<file path="src/rtl/mux_compare_tester.sv">
// mux_compare_tester
//   Drives one data/select vector into a generated mux and into its
//   standard-cell equivalent. After a programmable settle time it compares
//   both outputs against the expected value and keeps a saturating error
//   count for each mux. One start pulse runs an exhaustive or LFSR sweep.
//
// Ports
//   clk, rst_n          clock, asynchronous active-low reset
//   start, abort        run control (abort wins over start)
//   mode                0 = exhaustive, 1 = random (sampled on start)
//   num_vectors         random-mode vector count (sampled on start)
//   stim_data/sel/selb  stimulus to both muxes; selb is the registered inverse of sel
//   ref_z, dut_z        outputs of the standard-cell mux and the generated mux
//   busy, done, pass    run status; pass is valid while done
//   dut/ref_err_count   saturating mismatch counts
//   first_fail_vec      {sel,data} of the first dut mismatch, 0 if none
module mux_compare_tester #(
  parameter int unsigned SEL_BITS      = 2,
  parameter int unsigned COUNT_W       = 16,
  parameter int unsigned SETTLE_CYCLES = 2,
  parameter logic [15:0] LFSR_SEED     = 16'hACE1
) (
  input  logic                            clk,
  input  logic                            rst_n,
  input  logic                            start,
  input  logic                            abort,
  input  logic                            mode,
  input  logic [COUNT_W-1:0]              num_vectors,
  output logic [2**SEL_BITS-1:0]          stim_data,
  output logic [SEL_BITS-1:0]             stim_sel,
  output logic [SEL_BITS-1:0]             stim_selb,
  input  logic                            ref_z,
  input  logic                            dut_z,
  output logic                            busy,
  output logic                            done,
  output logic                            pass,
  output logic [COUNT_W-1:0]              dut_err_count,
  output logic [COUNT_W-1:0]              ref_err_count,
  output logic [2**SEL_BITS+SEL_BITS-1:0] first_fail_vec
);

  localparam int unsigned NIN = 2**SEL_BITS;
  localparam int unsigned W   = NIN + SEL_BITS;
  localparam logic [7:0]   SETTLE_LOAD = 8'(SETTLE_CYCLES - 1);
  localparam logic [W-1:0] SEED_VEC    = LFSR_SEED[W-1:0];

  typedef enum logic [1:0] {S_IDLE, S_SETTLE, S_COMPARE, S_DONE} state_t;

  state_t             r_state;
  state_t             w_state_nxt;
  logic [W-1:0]       r_vec;
  logic [SEL_BITS-1:0] r_selb;
  logic [15:0]        r_lfsr;
  logic [7:0]         r_settle;
  logic               r_mode;
  logic [COUNT_W-1:0] r_num_vec;
  logic [COUNT_W-1:0] r_vec_cnt;
  logic [COUNT_W-1:0] r_dut_err;
  logic [COUNT_W-1:0] r_ref_err;
  logic [W-1:0]       r_ffv;
  logic               r_fail_seen;

  logic               w_load;
  logic               w_advance;
  logic               w_compare;
  logic               w_last;
  logic               w_exp;
  logic [15:0]        w_lfsr_next;
  logic [W-1:0]       w_vec_start;
  logic [W-1:0]       w_vec_nxt;
  logic [COUNT_W-1:0] w_vec_cnt_inc;
  logic [NIN-1:0]     w_data;
  logic [SEL_BITS-1:0] w_sel;

  assign w_data        = r_vec[NIN-1:0];
  assign w_sel         = r_vec[W-1:NIN];
  assign w_exp         = w_data[w_sel];
  assign w_vec_cnt_inc = r_vec_cnt + 1'b1;
  // Fibonacci LFSR, taps 16,14,13,11, shifting towards bit 0
  assign w_lfsr_next   = {r_lfsr[0] ^ r_lfsr[2] ^ r_lfsr[3] ^ r_lfsr[5], r_lfsr[15:1]};
  assign w_vec_start   = mode ? SEED_VEC : '0;
  assign w_vec_nxt     = w_load ? w_vec_start
                       : (r_mode ? w_lfsr_next[W-1:0] : r_vec + 1'b1);
  assign w_last        = r_mode ? (w_vec_cnt_inc == r_num_vec) : (r_vec == '1);

  always_ff @(posedge clk or negedge rst_n) begin
    if (!rst_n) r_state <= S_IDLE;
    else        r_state <= w_state_nxt;
  end

  always_comb begin
    w_state_nxt = r_state;
    w_load      = 1'b0;
    w_advance   = 1'b0;
    w_compare   = 1'b0;
    busy        = 1'b0;
    done        = 1'b0;
    case (r_state)
      S_IDLE, S_DONE: begin
        done = (r_state == S_DONE);
        if (start) begin
          w_load      = 1'b1;
          w_state_nxt = (mode && num_vectors == '0) ? S_DONE : S_SETTLE;
        end
      end
      S_SETTLE: begin
        busy = 1'b1;
        if (r_settle == '0) w_state_nxt = S_COMPARE;
      end
      S_COMPARE: begin
        busy      = 1'b1;
        w_compare = 1'b1;
        if (w_last) begin
          w_state_nxt = S_DONE;
        end else begin
          w_advance   = 1'b1;
          w_state_nxt = S_SETTLE;
        end
      end
      default: w_state_nxt = S_IDLE;
    endcase
    // abort overrides every action so stimulus and counts freeze in place
    if (abort) begin
      w_state_nxt = S_IDLE;
      w_load      = 1'b0;
      w_advance   = 1'b0;
      w_compare   = 1'b0;
    end
  end

  always_ff @(posedge clk or negedge rst_n) begin
    if (!rst_n) begin
      r_vec       <= '0;
      r_selb      <= '1;
      r_lfsr      <= LFSR_SEED;
      r_settle    <= '0;
      r_mode      <= 1'b0;
      r_num_vec   <= '0;
      r_vec_cnt   <= '0;
      r_dut_err   <= '0;
      r_ref_err   <= '0;
      r_ffv       <= '0;
      r_fail_seen <= 1'b0;
    end else begin
      if (w_load) begin
        r_mode      <= mode;
        r_num_vec   <= num_vectors;
        r_vec_cnt   <= '0;
        r_dut_err   <= '0;
        r_ref_err   <= '0;
        r_ffv       <= '0;
        r_fail_seen <= 1'b0;
        if (mode) r_lfsr <= LFSR_SEED;
      end
      if (w_advance && r_mode) r_lfsr <= w_lfsr_next;
      if (w_load || w_advance) begin
        r_vec    <= w_vec_nxt;
        r_selb   <= ~w_vec_nxt[W-1:NIN];
        r_settle <= SETTLE_LOAD;
      end else if (r_state == S_SETTLE && r_settle != '0) begin
        r_settle <= r_settle - 1'b1;
      end
      if (w_compare) begin
        r_vec_cnt <= w_vec_cnt_inc;
        if (dut_z != w_exp) begin
          if (r_dut_err != '1) r_dut_err <= r_dut_err + 1'b1;
          if (!r_fail_seen) begin
            r_fail_seen <= 1'b1;
            r_ffv       <= r_vec;
          end
        end
        if (ref_z != w_exp && r_ref_err != '1) r_ref_err <= r_ref_err + 1'b1;
      end
    end
  end

  assign stim_data      = w_data;
  assign stim_sel       = w_sel;
  assign stim_selb      = r_selb;
  assign dut_err_count  = r_dut_err;
  assign ref_err_count  = r_ref_err;
  assign first_fail_vec = r_ffv;
  assign pass           = (r_state == S_DONE) && (r_dut_err == '0) && (r_ref_err == '0);

endmodule

</file>
<file path="config.mk">
export PLATFORM = ihp-sg13g2
export DESIGN_NAME = mux_compare_tester
export DESIGN_NICKNAME = d
export VERILOG_FILES = /design/src/rtl/mux_compare_tester.sv
export SDC_FILE = /design/constraint.sdc
export NUM_CORES = 1
export LEC_CHECK = 0
export BUFFER_PORTS_ARGS = -buffer_cell sg13g2_buf_2
export CAP_MARGIN = 40
export CORE_UTILIZATION = 59
export CTS_CLUSTER_DIAMETER = 30
export DETAILED_ROUTE_END_ITERATION = 10
export PLACE_DENSITY_LB_ADDON = 0.1
export SLEW_MARGIN = 25
export SYNTH_ARGS = -nofsm -noshare
export SYNTH_HDL_FRONTEND = slang
export SYNTH_SLANG_ARGS = --single-unit
export TNS_END_PERCENT = 30
</file>
<file path="constraint.sdc">
create_clock -name clk -period 2.2 [get_ports clk]
set_input_delay 0.11 -clock clk [delete_from_list [all_inputs] [get_ports clk]]
set_output_delay 0.11 -clock clk [all_outputs]
set_load 0.02 [all_outputs]
</file>
<file path="ihp-sg13g2_excerpts/config.mk">
# Some lines of ihp-sg13g2/config.mk
# A value set with ?= is a default, which the design's own settings replace.
export DONT_USE_CELLS += \
sg13g2_lgcp_1 \
sg13g2_sighold \
sg13g2_slgcp_1 \
sg13g2_dfrbp_2
export MIN_ROUTING_LAYER    ?= Metal2
export MAX_ROUTING_LAYER    ?= Metal5
</file>
<file path="ihp-sg13g2_excerpts/tech.lef">
# Some lines of ihp-sg13g2/lef/sg13g2_tech.lef
LAYER Metal2
  TYPE ROUTING ;
  DIRECTION VERTICAL ;
  PITCH 0.48 ;
  WIDTH 0.20 ;
END Metal2
LAYER Metal3
  TYPE ROUTING ;
  DIRECTION HORIZONTAL ;
  PITCH 0.42 ;
  WIDTH 0.20 ;
END Metal3
LAYER Metal4
  TYPE ROUTING ;
  DIRECTION VERTICAL ;
  PITCH 0.48 ;
  WIDTH 0.20 ;
END Metal4
LAYER Metal5
  TYPE ROUTING ;
  DIRECTION HORIZONTAL ;
  PITCH 0.42 ;
  WIDTH 0.20 ;
END Metal5
# Some lines of ihp-sg13g2/lef/sg13g2_stdcell.lef
SITE CoreSite
  CLASS CORE ;
  SIZE 0.48 BY 3.78 ;
END CoreSite
</file>
<file path="ihp-sg13g2_excerpts/setRC.tcl">
# Some lines of ihp-sg13g2/setRC.tcl
# Resistance in kohm and capacitance in pF, per um of wire. Final timing uses extracted values instead.
set_layer_rc -layer Metal2 -resistance 2.53519E-03 -capacitance 1.69121E-04
set_layer_rc -layer Metal3 -resistance 1.54329E-03 -capacitance 1.82832E-04
set_layer_rc -layer Metal4 -resistance 6.31424E-04 -capacitance 1.66454E-04
set_layer_rc -layer Metal5 -resistance 6.84051E-04 -capacitance 8.57431E-05
set_wire_rc -signal -resistance 2.07259E-03 -capacitance 1.73072E-04
set_wire_rc -clock -resistance 2.48603E-03 -capacitance 1.44812E-04
</file>
<file path="ihp-sg13g2_excerpts/cells.lib">
/* Parts of the Liberty data used for synthesis and timing (excerpt, values as in the source). It
   holds, for a selection of cell families, the type with the most total area after synthesis. It
   also covers part of the worst setup path after synthesis. Delay tables are given for some arcs of
   that path, cut to the rows and columns near its slews and loads. Where several tables fit an
   arc's edges, the slowest sets its delay; tables that set no delay on this path are left out.
   Everything else is left out. */
/* ihp-sg13g2/lib/sg13g2_stdcell_typ_1p20V_25C.lib */
library (sg13g2_stdcell_typ_1p20V_25C) {
  delay_model : table_lookup;
  capacitive_load_unit (1,pf);
  leakage_power_unit : "1pW";
  time_unit : "1ns";
  voltage_unit : "1V";
  nom_temperature : 25;
  nom_voltage : 1.2;
  operating_conditions (sg13g2_stdcell_typ_1p20V_25C) {
    process : 1;
    temperature : 25;
    voltage : 1.2;
  }
  lu_table_template (TIMING_DELAY_7x7ds1) {
    variable_1 : input_net_transition;
    variable_2 : total_output_net_capacitance;
  }
  cell (sg13g2_buf_4) {
    area : 14.5152;
    pin (X) {
      direction : "output";
      function : "A";
      timing () {
        related_pin : "A";
        timing_sense : positive_unate;
        timing_type : combinational;
        cell_fall (TIMING_DELAY_7x7ds1) {
          index_1 ("0.0186, 0.0966");
          index_2 ("0.001, 0.0936");
          values ( \
            "0.0624446, 0.126646", \
            "0.0998451, 0.165055" \
          );
        }
      }
    }
    pin (A) {
      direction : "input";
      capacitance : 0.00370215;
    }
  }
  cell (sg13g2_dfrbpq_1) {
    area : 48.9888;
    cell_leakage_power : 510.516;
    pin (Q) {
      direction : "output";
      function : "IQ";
      timing () {
        related_pin : "CLK";
        timing_sense : non_unate;
        timing_type : rising_edge;
        cell_rise (TIMING_DELAY_7x7ds1) {
          index_1 ("0.0186, 0.0966");
          index_2 ("0.001, 0.0234");
          values ( \
            "0.156312, 0.221556", \
            "0.193883, 0.259702" \
          );
        }
      }
    }
    pin (CLK) {
      direction : "input";
      capacitance : 0.00276968;
    }
    pin (D) {
      direction : "input";
      capacitance : 0.00141962;
    }
    pin (RESET_B) {
      direction : "input";
      capacitance : 0.00508666;
    }
    ff (IQ,IQN) {
      clear : "RESET_B'";
      clocked_on : "CLK";
      next_state : "D";
    }
  }
  cell (sg13g2_mux2_1) {
    area : 18.144;
    cell_leakage_power : 246.339;
    pin (X) {
      direction : "output";
      function : "(!S*A0)+(S*A1)";
      timing () {
        related_pin : "S";
        timing_sense : negative_unate;
        timing_type : combinational;
        when : "(A0 * !A1)";
        cell_rise (TIMING_DELAY_7x7ds1) {
          index_1 ("0.0186, 0.0966");
          index_2 ("0.001, 0.0234, 0.039");
          values ( \
            "0.115562, 0.184804, 0.228487", \
            "0.148863, 0.218209, 0.261906" \
          );
        }
      }
    }
    pin (A0) {
      direction : "input";
      capacitance : 0.00278055;
    }
    pin (A1) {
      direction : "input";
      capacitance : 0.00288461;
    }
    pin (S) {
      direction : "input";
      capacitance : 0.00505031;
    }
  }
  cell (sg13g2_nand4_1) {
    area : 10.8864;
    pin (Y) {
      direction : "output";
      function : "!(A*B*C*D)";
      timing () {
        related_pin : "C";
        timing_sense : negative_unate;
        timing_type : combinational;
        cell_rise (TIMING_DELAY_7x7ds1) {
          index_1 ("0.0186, 0.0966, 0.174, 0.3294");
          index_2 ("0.001, 0.0234, 0.039");
          values ( \
            "0.0334166, 0.0978735, 0.141451", \
            "0.06469, 0.141592, 0.186053", \
            "0.0828102, 0.177369, 0.226036", \
            "0.107008, 0.234149, 0.294039" \
          );
        }
      }
    }
    pin (A) {
      direction : "input";
      capacitance : 0.00287103;
    }
    pin (B) {
      direction : "input";
      capacitance : 0.00301034;
    }
    pin (C) {
      direction : "input";
      capacitance : 0.00302907;
    }
    pin (D) {
      direction : "input";
      capacitance : 0.00299934;
    }
  }
  cell (sg13g2_nor4_2) {
    area : 21.7728;
    pin (Y) {
      direction : "output";
      function : "!(A+B+C+D)";
      timing () {
        related_pin : "A";
        timing_sense : negative_unate;
        timing_type : combinational;
        cell_rise (TIMING_DELAY_7x7ds1) {
          index_1 ("0.0186, 0.0966");
          index_2 ("0.001, 0.0468, 0.078");
          values ( \
            "0.111204, 0.386114, 0.570494", \
            "0.13666, 0.41212, 0.597162" \
          );
        }
      }
    }
    pin (A) {
      direction : "input";
      capacitance : 0.00575888;
    }
    pin (B) {
      direction : "input";
      capacitance : 0.00571716;
    }
    pin (C) {
      direction : "input";
      capacitance : 0.00567206;
    }
    pin (D) {
      direction : "input";
      capacitance : 0.00553397;
    }
  }
  cell (sg13g2_o21ai_1) {
    area : 9.072;
    cell_leakage_power : 126.64;
    pin (Y) {
      direction : "output";
      function : "!((A1+A2)*B1)";
    }
    pin (A1) {
      direction : "input";
      capacitance : 0.00337155;
    }
    pin (A2) {
      direction : "input";
      capacitance : 0.0033406;
    }
    pin (B1) {
      direction : "input";
      capacitance : 0.00320963;
    }
  }
  cell (sg13g2_or3_1) {
    area : 12.7008;
    pin (X) {
      direction : "output";
      function : "(A+B+C)";
      timing () {
        related_pin : "A";
        timing_sense : positive_unate;
        timing_type : combinational;
        cell_rise (TIMING_DELAY_7x7ds1) {
          index_1 ("0.0966, 0.174, 0.3294");
          index_2 ("0.001, 0.0234");
          values ( \
            "0.105442, 0.173477", \
            "0.133239, 0.202366", \
            "0.174046, 0.245745" \
          );
        }
      }
    }
    pin (A) {
      direction : "input";
      capacitance : 0.00259423;
    }
    pin (B) {
      direction : "input";
      capacitance : 0.00252763;
    }
    pin (C) {
      direction : "input";
      capacitance : 0.00240308;
    }
  }
}
</file>
## Use of the excerpt's cells after synthesis

Instances and area:

| cell | number | area of all instances (um2) |
|---|---|---|
| dfrbpq_1 | 106 | 5192.8 |
| o21ai_1 | 75 | 680.4 |
| mux2_1 | 30 | 544.3 |
| nand4_1 | 29 | 315.7 |
| buf_4 | 7 | 101.6 |
| nor4_2 | 4 | 87.1 |
| or3_1 | 5 | 63.5 |
| other types (26) | 422 | 3929.8 |
| total | 678 | 10915.2 |

## Worst setup path after synthesis, arc by arc

OpenSTA, ideal clock, no wires.

| start of the path | value |
|---|---|
| kind | register -> register |
| clock arrival at the launching flip-flop | 0.0000 ns |

Arcs:

| cell | arc | edges | slew at the input (ns) | fanout | output load (pF) | arc delay (ns) |
|---|---|---|---|---|---|---|
| dfrbpq_1 | CLK->Q | rise->rise | 0.0000 | 1 | 0.0039 | 0.1557 |
| buf_4 | A->X | rise->rise | 0.0281 | 7 | 0.0259 | 0.0964 |
| nand4_1 | C->Y | rise->fall | 0.0431 | 1 | 0.0026 | 0.0999 |
| buf_2 | A->X | fall->fall | 0.0710 | 8 | 0.0288 | 0.1233 |
| nor4_2 | A->Y | fall->rise | 0.0569 | 6 | 0.0173 | 0.2215 |
| or3_1 | A->X | rise->rise | 0.2156 | 1 | 0.0031 | 0.1508 |
| nand4_1 | C->Y | rise->fall | 0.0316 | 2 | 0.0054 | 0.1183 |
| nand4_1 | C->Y | fall->rise | 0.0977 | 1 | 0.0039 | 0.0748 |
| buf_4 | A->X | rise->rise | 0.0548 | 8 | 0.0235 | 0.1087 |
| nand3_1 | C->Y | rise->fall | 0.0418 | 1 | 0.0036 | 0.0804 |
| buf_4 | A->X | fall->fall | 0.0664 | 7 | 0.0468 | 0.1174 |
| buf_16 | A->X | fall->fall | 0.0508 | 10 | 0.0500 | 0.0872 |
| mux2_1 | S->X | fall->rise | 0.0263 | 1 | 0.0014 | 0.1201 |

| at the end point | value |
|---|---|
| data arrival time | 1.5544 ns |
| data required time | 2.0819 ns |
| path slack | 0.5275 ns |

==> summary.log <==
qor: routing.routed_wire_length_per_instance 26.6 um
qor: synthesis.synth-seq-area-share 47.6%
qor: synthesis.synth.avg_cell_area 16.1 um^2
qor: timing.rsz_0062_raised_after_global_routing false
qor: clocking.clock_tree_from_tritoncts built
qor: timing.final_max_slew_viol_count 0
qor: synthesis.synth_top_cell_area_share 47.6%
qor: routing.route.metal4.wl 789 um
qor: synthesis.cell_count_after_synthesis 678
qor: synthesis.yosysWarningCount 1
qor: critical_path.timing.critical_path.to_type flop
qor: routing.remaining_drc_errors 0
qor: outcome.violations_in_the_final_reports fanout limit
qor: synthesis.synth.most_common_cell sg13g2_dfrbpq_1
qor: flow_run.cap_violations 0
qor: global_route.grtUsageTotal 9.86%
qor: clocking.post_cts_resized 0
qor: clocking.cts-buffers-inserted 17
qor: clocking.clk_latency 340 ps
qor: timing.pins_over_their_fanout_limit 1
qor: die.design.die.area 29200 um^2
qor: clocking.cts.reportedPaths.clkPinSlew 40 ps
qor: die.core-area 17900 um^2
qor: place.placed_cell_area 11500 um^2
qor: place.port_buffers 71
qor: timing.setup_total_negative_slack 0 ps
qor: place.dp_hpwl 16100 um
qor: global_route.grt_first_pass_wirelength 33400 um
qor: synthesis.synth_top_cells_by_area sg13g2_dfrbpq_1 (48%), sg13g2_o21ai_1 (6.2%), sg13g2_mux2_1 (5.0%), sg13g2_nand2_1 (4.1%), sg13g2_a21oi_1 (3.3%)
qor: die.dieWidth 171 um
qor: critical_path.cp_max_fo 8
qor: synthesis.synth_cell_type_count 33
qor: critical_path.crit_type reg2reg
qor: routing.postRouteWirelength 21300 um
qor: final_layout.finalNetCount 819
qor: global_route.grt_antenna_before_repair 0
qor: timing.layout_min_cycle_time 1990 ps
qor: final_layout.layout-drive-gt1-share 12.0%
qor: critical_path.cp_data_arrival_time 2210 ps
qor: critical_path.r2r_start r_vec_cnt[2]$_DFFE_PN0P_
qor: timing.fin_hold_ws 34.3 ps
qor: timing.finalSetupViolations 0
qor: hold_path.hold_sp mode
qor: critical_path.crit_required 2420 ps
qor: global_route.first_global_vias 5129
qor: clocking.clockBufferDepth 2
qor: routing.wl_metal3 8690 um
qor: global_route.grt_start_max_net_pins 17
qor: clocking.cts_sinks 106
qor: critical_path.worst_setup_path_start_kind flop
qor: synthesis.syn_area 10900 um^2
qor: final_layout.design_area 12200 um^2
qor: final_layout.area_growth_syn_to_layout 11.6%
qor: place.globalplace.congestion 0.480
qor: routing.drt-initial-drc-count 336
qor: timing.finClkSkew 4.74 ps
qor: die.placement_rows 35
qor: die.die-height 171 um
qor: final_layout.ant_cells 0
qor: pwr.cellLeakagePower 0.426 uW
qor: synthesis.ys_ff_latch 106
qor: outcome.run_status finished with violations
qor: synthesis.synth_nets 701
qor: routing.num_vias 5292
qor: pwr.peakVddDrop 12.5 mV
qor: routing.routed_vias_inst 6.62
qor: synthesis.netlist_top_cells_count sg13g2_dfrbpq_1 (106), sg13g2_o21ai_1 (75), sg13g2_nand2_1 (61)
qor: die.n_tap_cell 0
qor: timing.maxSlewHeadroom 84.0%
qor: clocking.ctsRootBufferMaster sg13g2_buf_4
qor: timing.max_freq 502 MHz
qor: hold_path.hold_crit_class in2reg
qor: routing.ant_nets 0
qor: die.io-pin-count 72
qor: synthesis.post_synth_top_area_cell sg13g2_dfrbpq_1
qor: timing.final_min_period_over_clock_period 90.5%
qor: critical_path.crit_path_start r_vec_cnt[2]$_DFFE_PN0P_
qor: timing.timing_worst_slew_pin_value 401 ps
qor: routing.drt-pass1-iter-count 5
qor: clocking.htreeDepth 4
qor: pwr.power-per-cell-area 444 nW/um^2
qor: timing.hold_viol 0
qor: routing.routedLengthmetal2 11800 um
qor: global_route.grt_overflow_total 0
qor: die.initial_utilization 61.0%
qor: synthesis.synthFlopType sg13g2_dfrbpq_1
==> power by group <==
| group | switching [uW] | internal (uW) |
|---|---|---|
| Sequential | 199 | 3100 |
| Combinational | 580 | 497 |
| Clock | 468 | 557 |
| Total | 1250 | 4160 |
==> what timing repair did <==
item | 4_1_cts | 5_1_grt
hold buffers | 17 | 0
setup buffers | 0 | 2
endpoints found under the hold margin | 18 | 0
setup endpoints to repair | 0 | 2
==> cell usage in the layout (no fill, tap or decap), types with 9 or more instances in the layout <==
cell and count:
sg13g2_nor2_1 40, sg13g2_dlygate4sd3_1 17, sg13g2_buf_2 74, sg13g2_xnor2_1 18, sg13g2_and4_1 9, sg13g2_inv_1 44, sg13g2_buf_8 16, sg13g2_nand4_1 29
sg13g2_dfrbpq_1 106, sg13g2_nand2_1 61, sg13g2_nor3_1 31, sg13g2_buf_1 62, sg13g2_nand3_1 30, sg13g2_a21oi_1 40, sg13g2_and2_1 24, sg13g2_o21ai_1 75
sg13g2_mux2_1 30, sg13g2_nor4_1 17
==> critical path, cell delays in order (launching register included) <==
cell and delay [ps]:
sg13g2_dfrbpq_1 260, sg13g2_nand4_1 130, sg13g2_buf_1 180, sg13g2_nor4_2 210
sg13g2_nand3_1 120, sg13g2_a221oi_1 200, sg13g2_nand4_1 210, sg13g2_nand3_1 190
sg13g2_buf_1 180, sg13g2_mux2_1 190
==> cells by family (layout without fill, tap and decap cells) <==
family          count (synthesis)  in the layout  share of synthesized area, %
simple gates                  292            292                          25.2
buf+inv                        92            214                          7.00
xor+xnor                       26             26                          3.46
flops                         106            106                          47.6
compound gates                131            131                          11.4
mux                            31             31                          5.34
==> layer usage <==
metal	share of wire, %	up-vias	GRT usage, %
Metal1	-	2699	-
Metal2	55	2440	26.4
Metal3	41	151	14.2
Metal4	3.7	2	0.218
Metal5	0.019	-	0
==> per-stage QoR <==
step	total power, uW	util (%)	std cells	setup WS, ps
after floorplan	4050	-	678	528
after global placement	4350	64.0	758	277
after detailed placement	4390	64.0	758	220
after CTS	5430	67.9	798	210
after global routing	5640	68.0	800	31.4
final	5410	68.0	800	209
==> sequential cells by signal, indices dropped and copies added, names as in the netlist <==
| register | count |
|---|---|
| r_lfsr | 16 |
| r_mode | 1 |
| r_fail_seen | 1 |
| r_num_vec | 16 |
| r_settle | 8 |
| stim_selb | 2 |
| r_state | 2 |
| first_fail_vec | 6 |
| r_vec_cnt | 16 |
| dut_err_count | 16 |
| r_vec | 6 |
| ref_err_count | 16 |
==> final timing paths <==
| path | to | slack, ps | depth (start not counted) |
|---|---|---|---|
| worst max-delay path | r_lfsr[2]$_DFFE_PN0P_ | 210 | 9 |
| worst min-delay path | r_mode$_DFFE_PN0P_ | 30 | 3 |
| worst max register to register | r_lfsr[2]$_DFFE_PN0P_ | 210 | 9 |
| worst min register to register | first_fail_vec[1]$_DFF_PN0_ | 300 | 2 |
| max in group asynchronous | r_num_vec[6]$_DFFE_PN0P_ | 1460 | 4 |
| min in group asynchronous | ref_err_count[8]$_DFF_PN0_ | 140 | 2 |
==> layout make-up <==
| cell class | count | area (um^2) |
|---|---|---|
| Fill cell | 869 | 5730 |
| Sequential cell | 106 | 5190 |
| Multi-Input combinational cell | 480 | 4960 |
| Timing Repair Buffer | 153 | 1400 |
| Clock buffer | 17 | 392 |
| Inverter | 38 | 207 |
| Clock inverter | 6 | 32.7 |
Note: power is estimated with default switching activity, not from simulation.
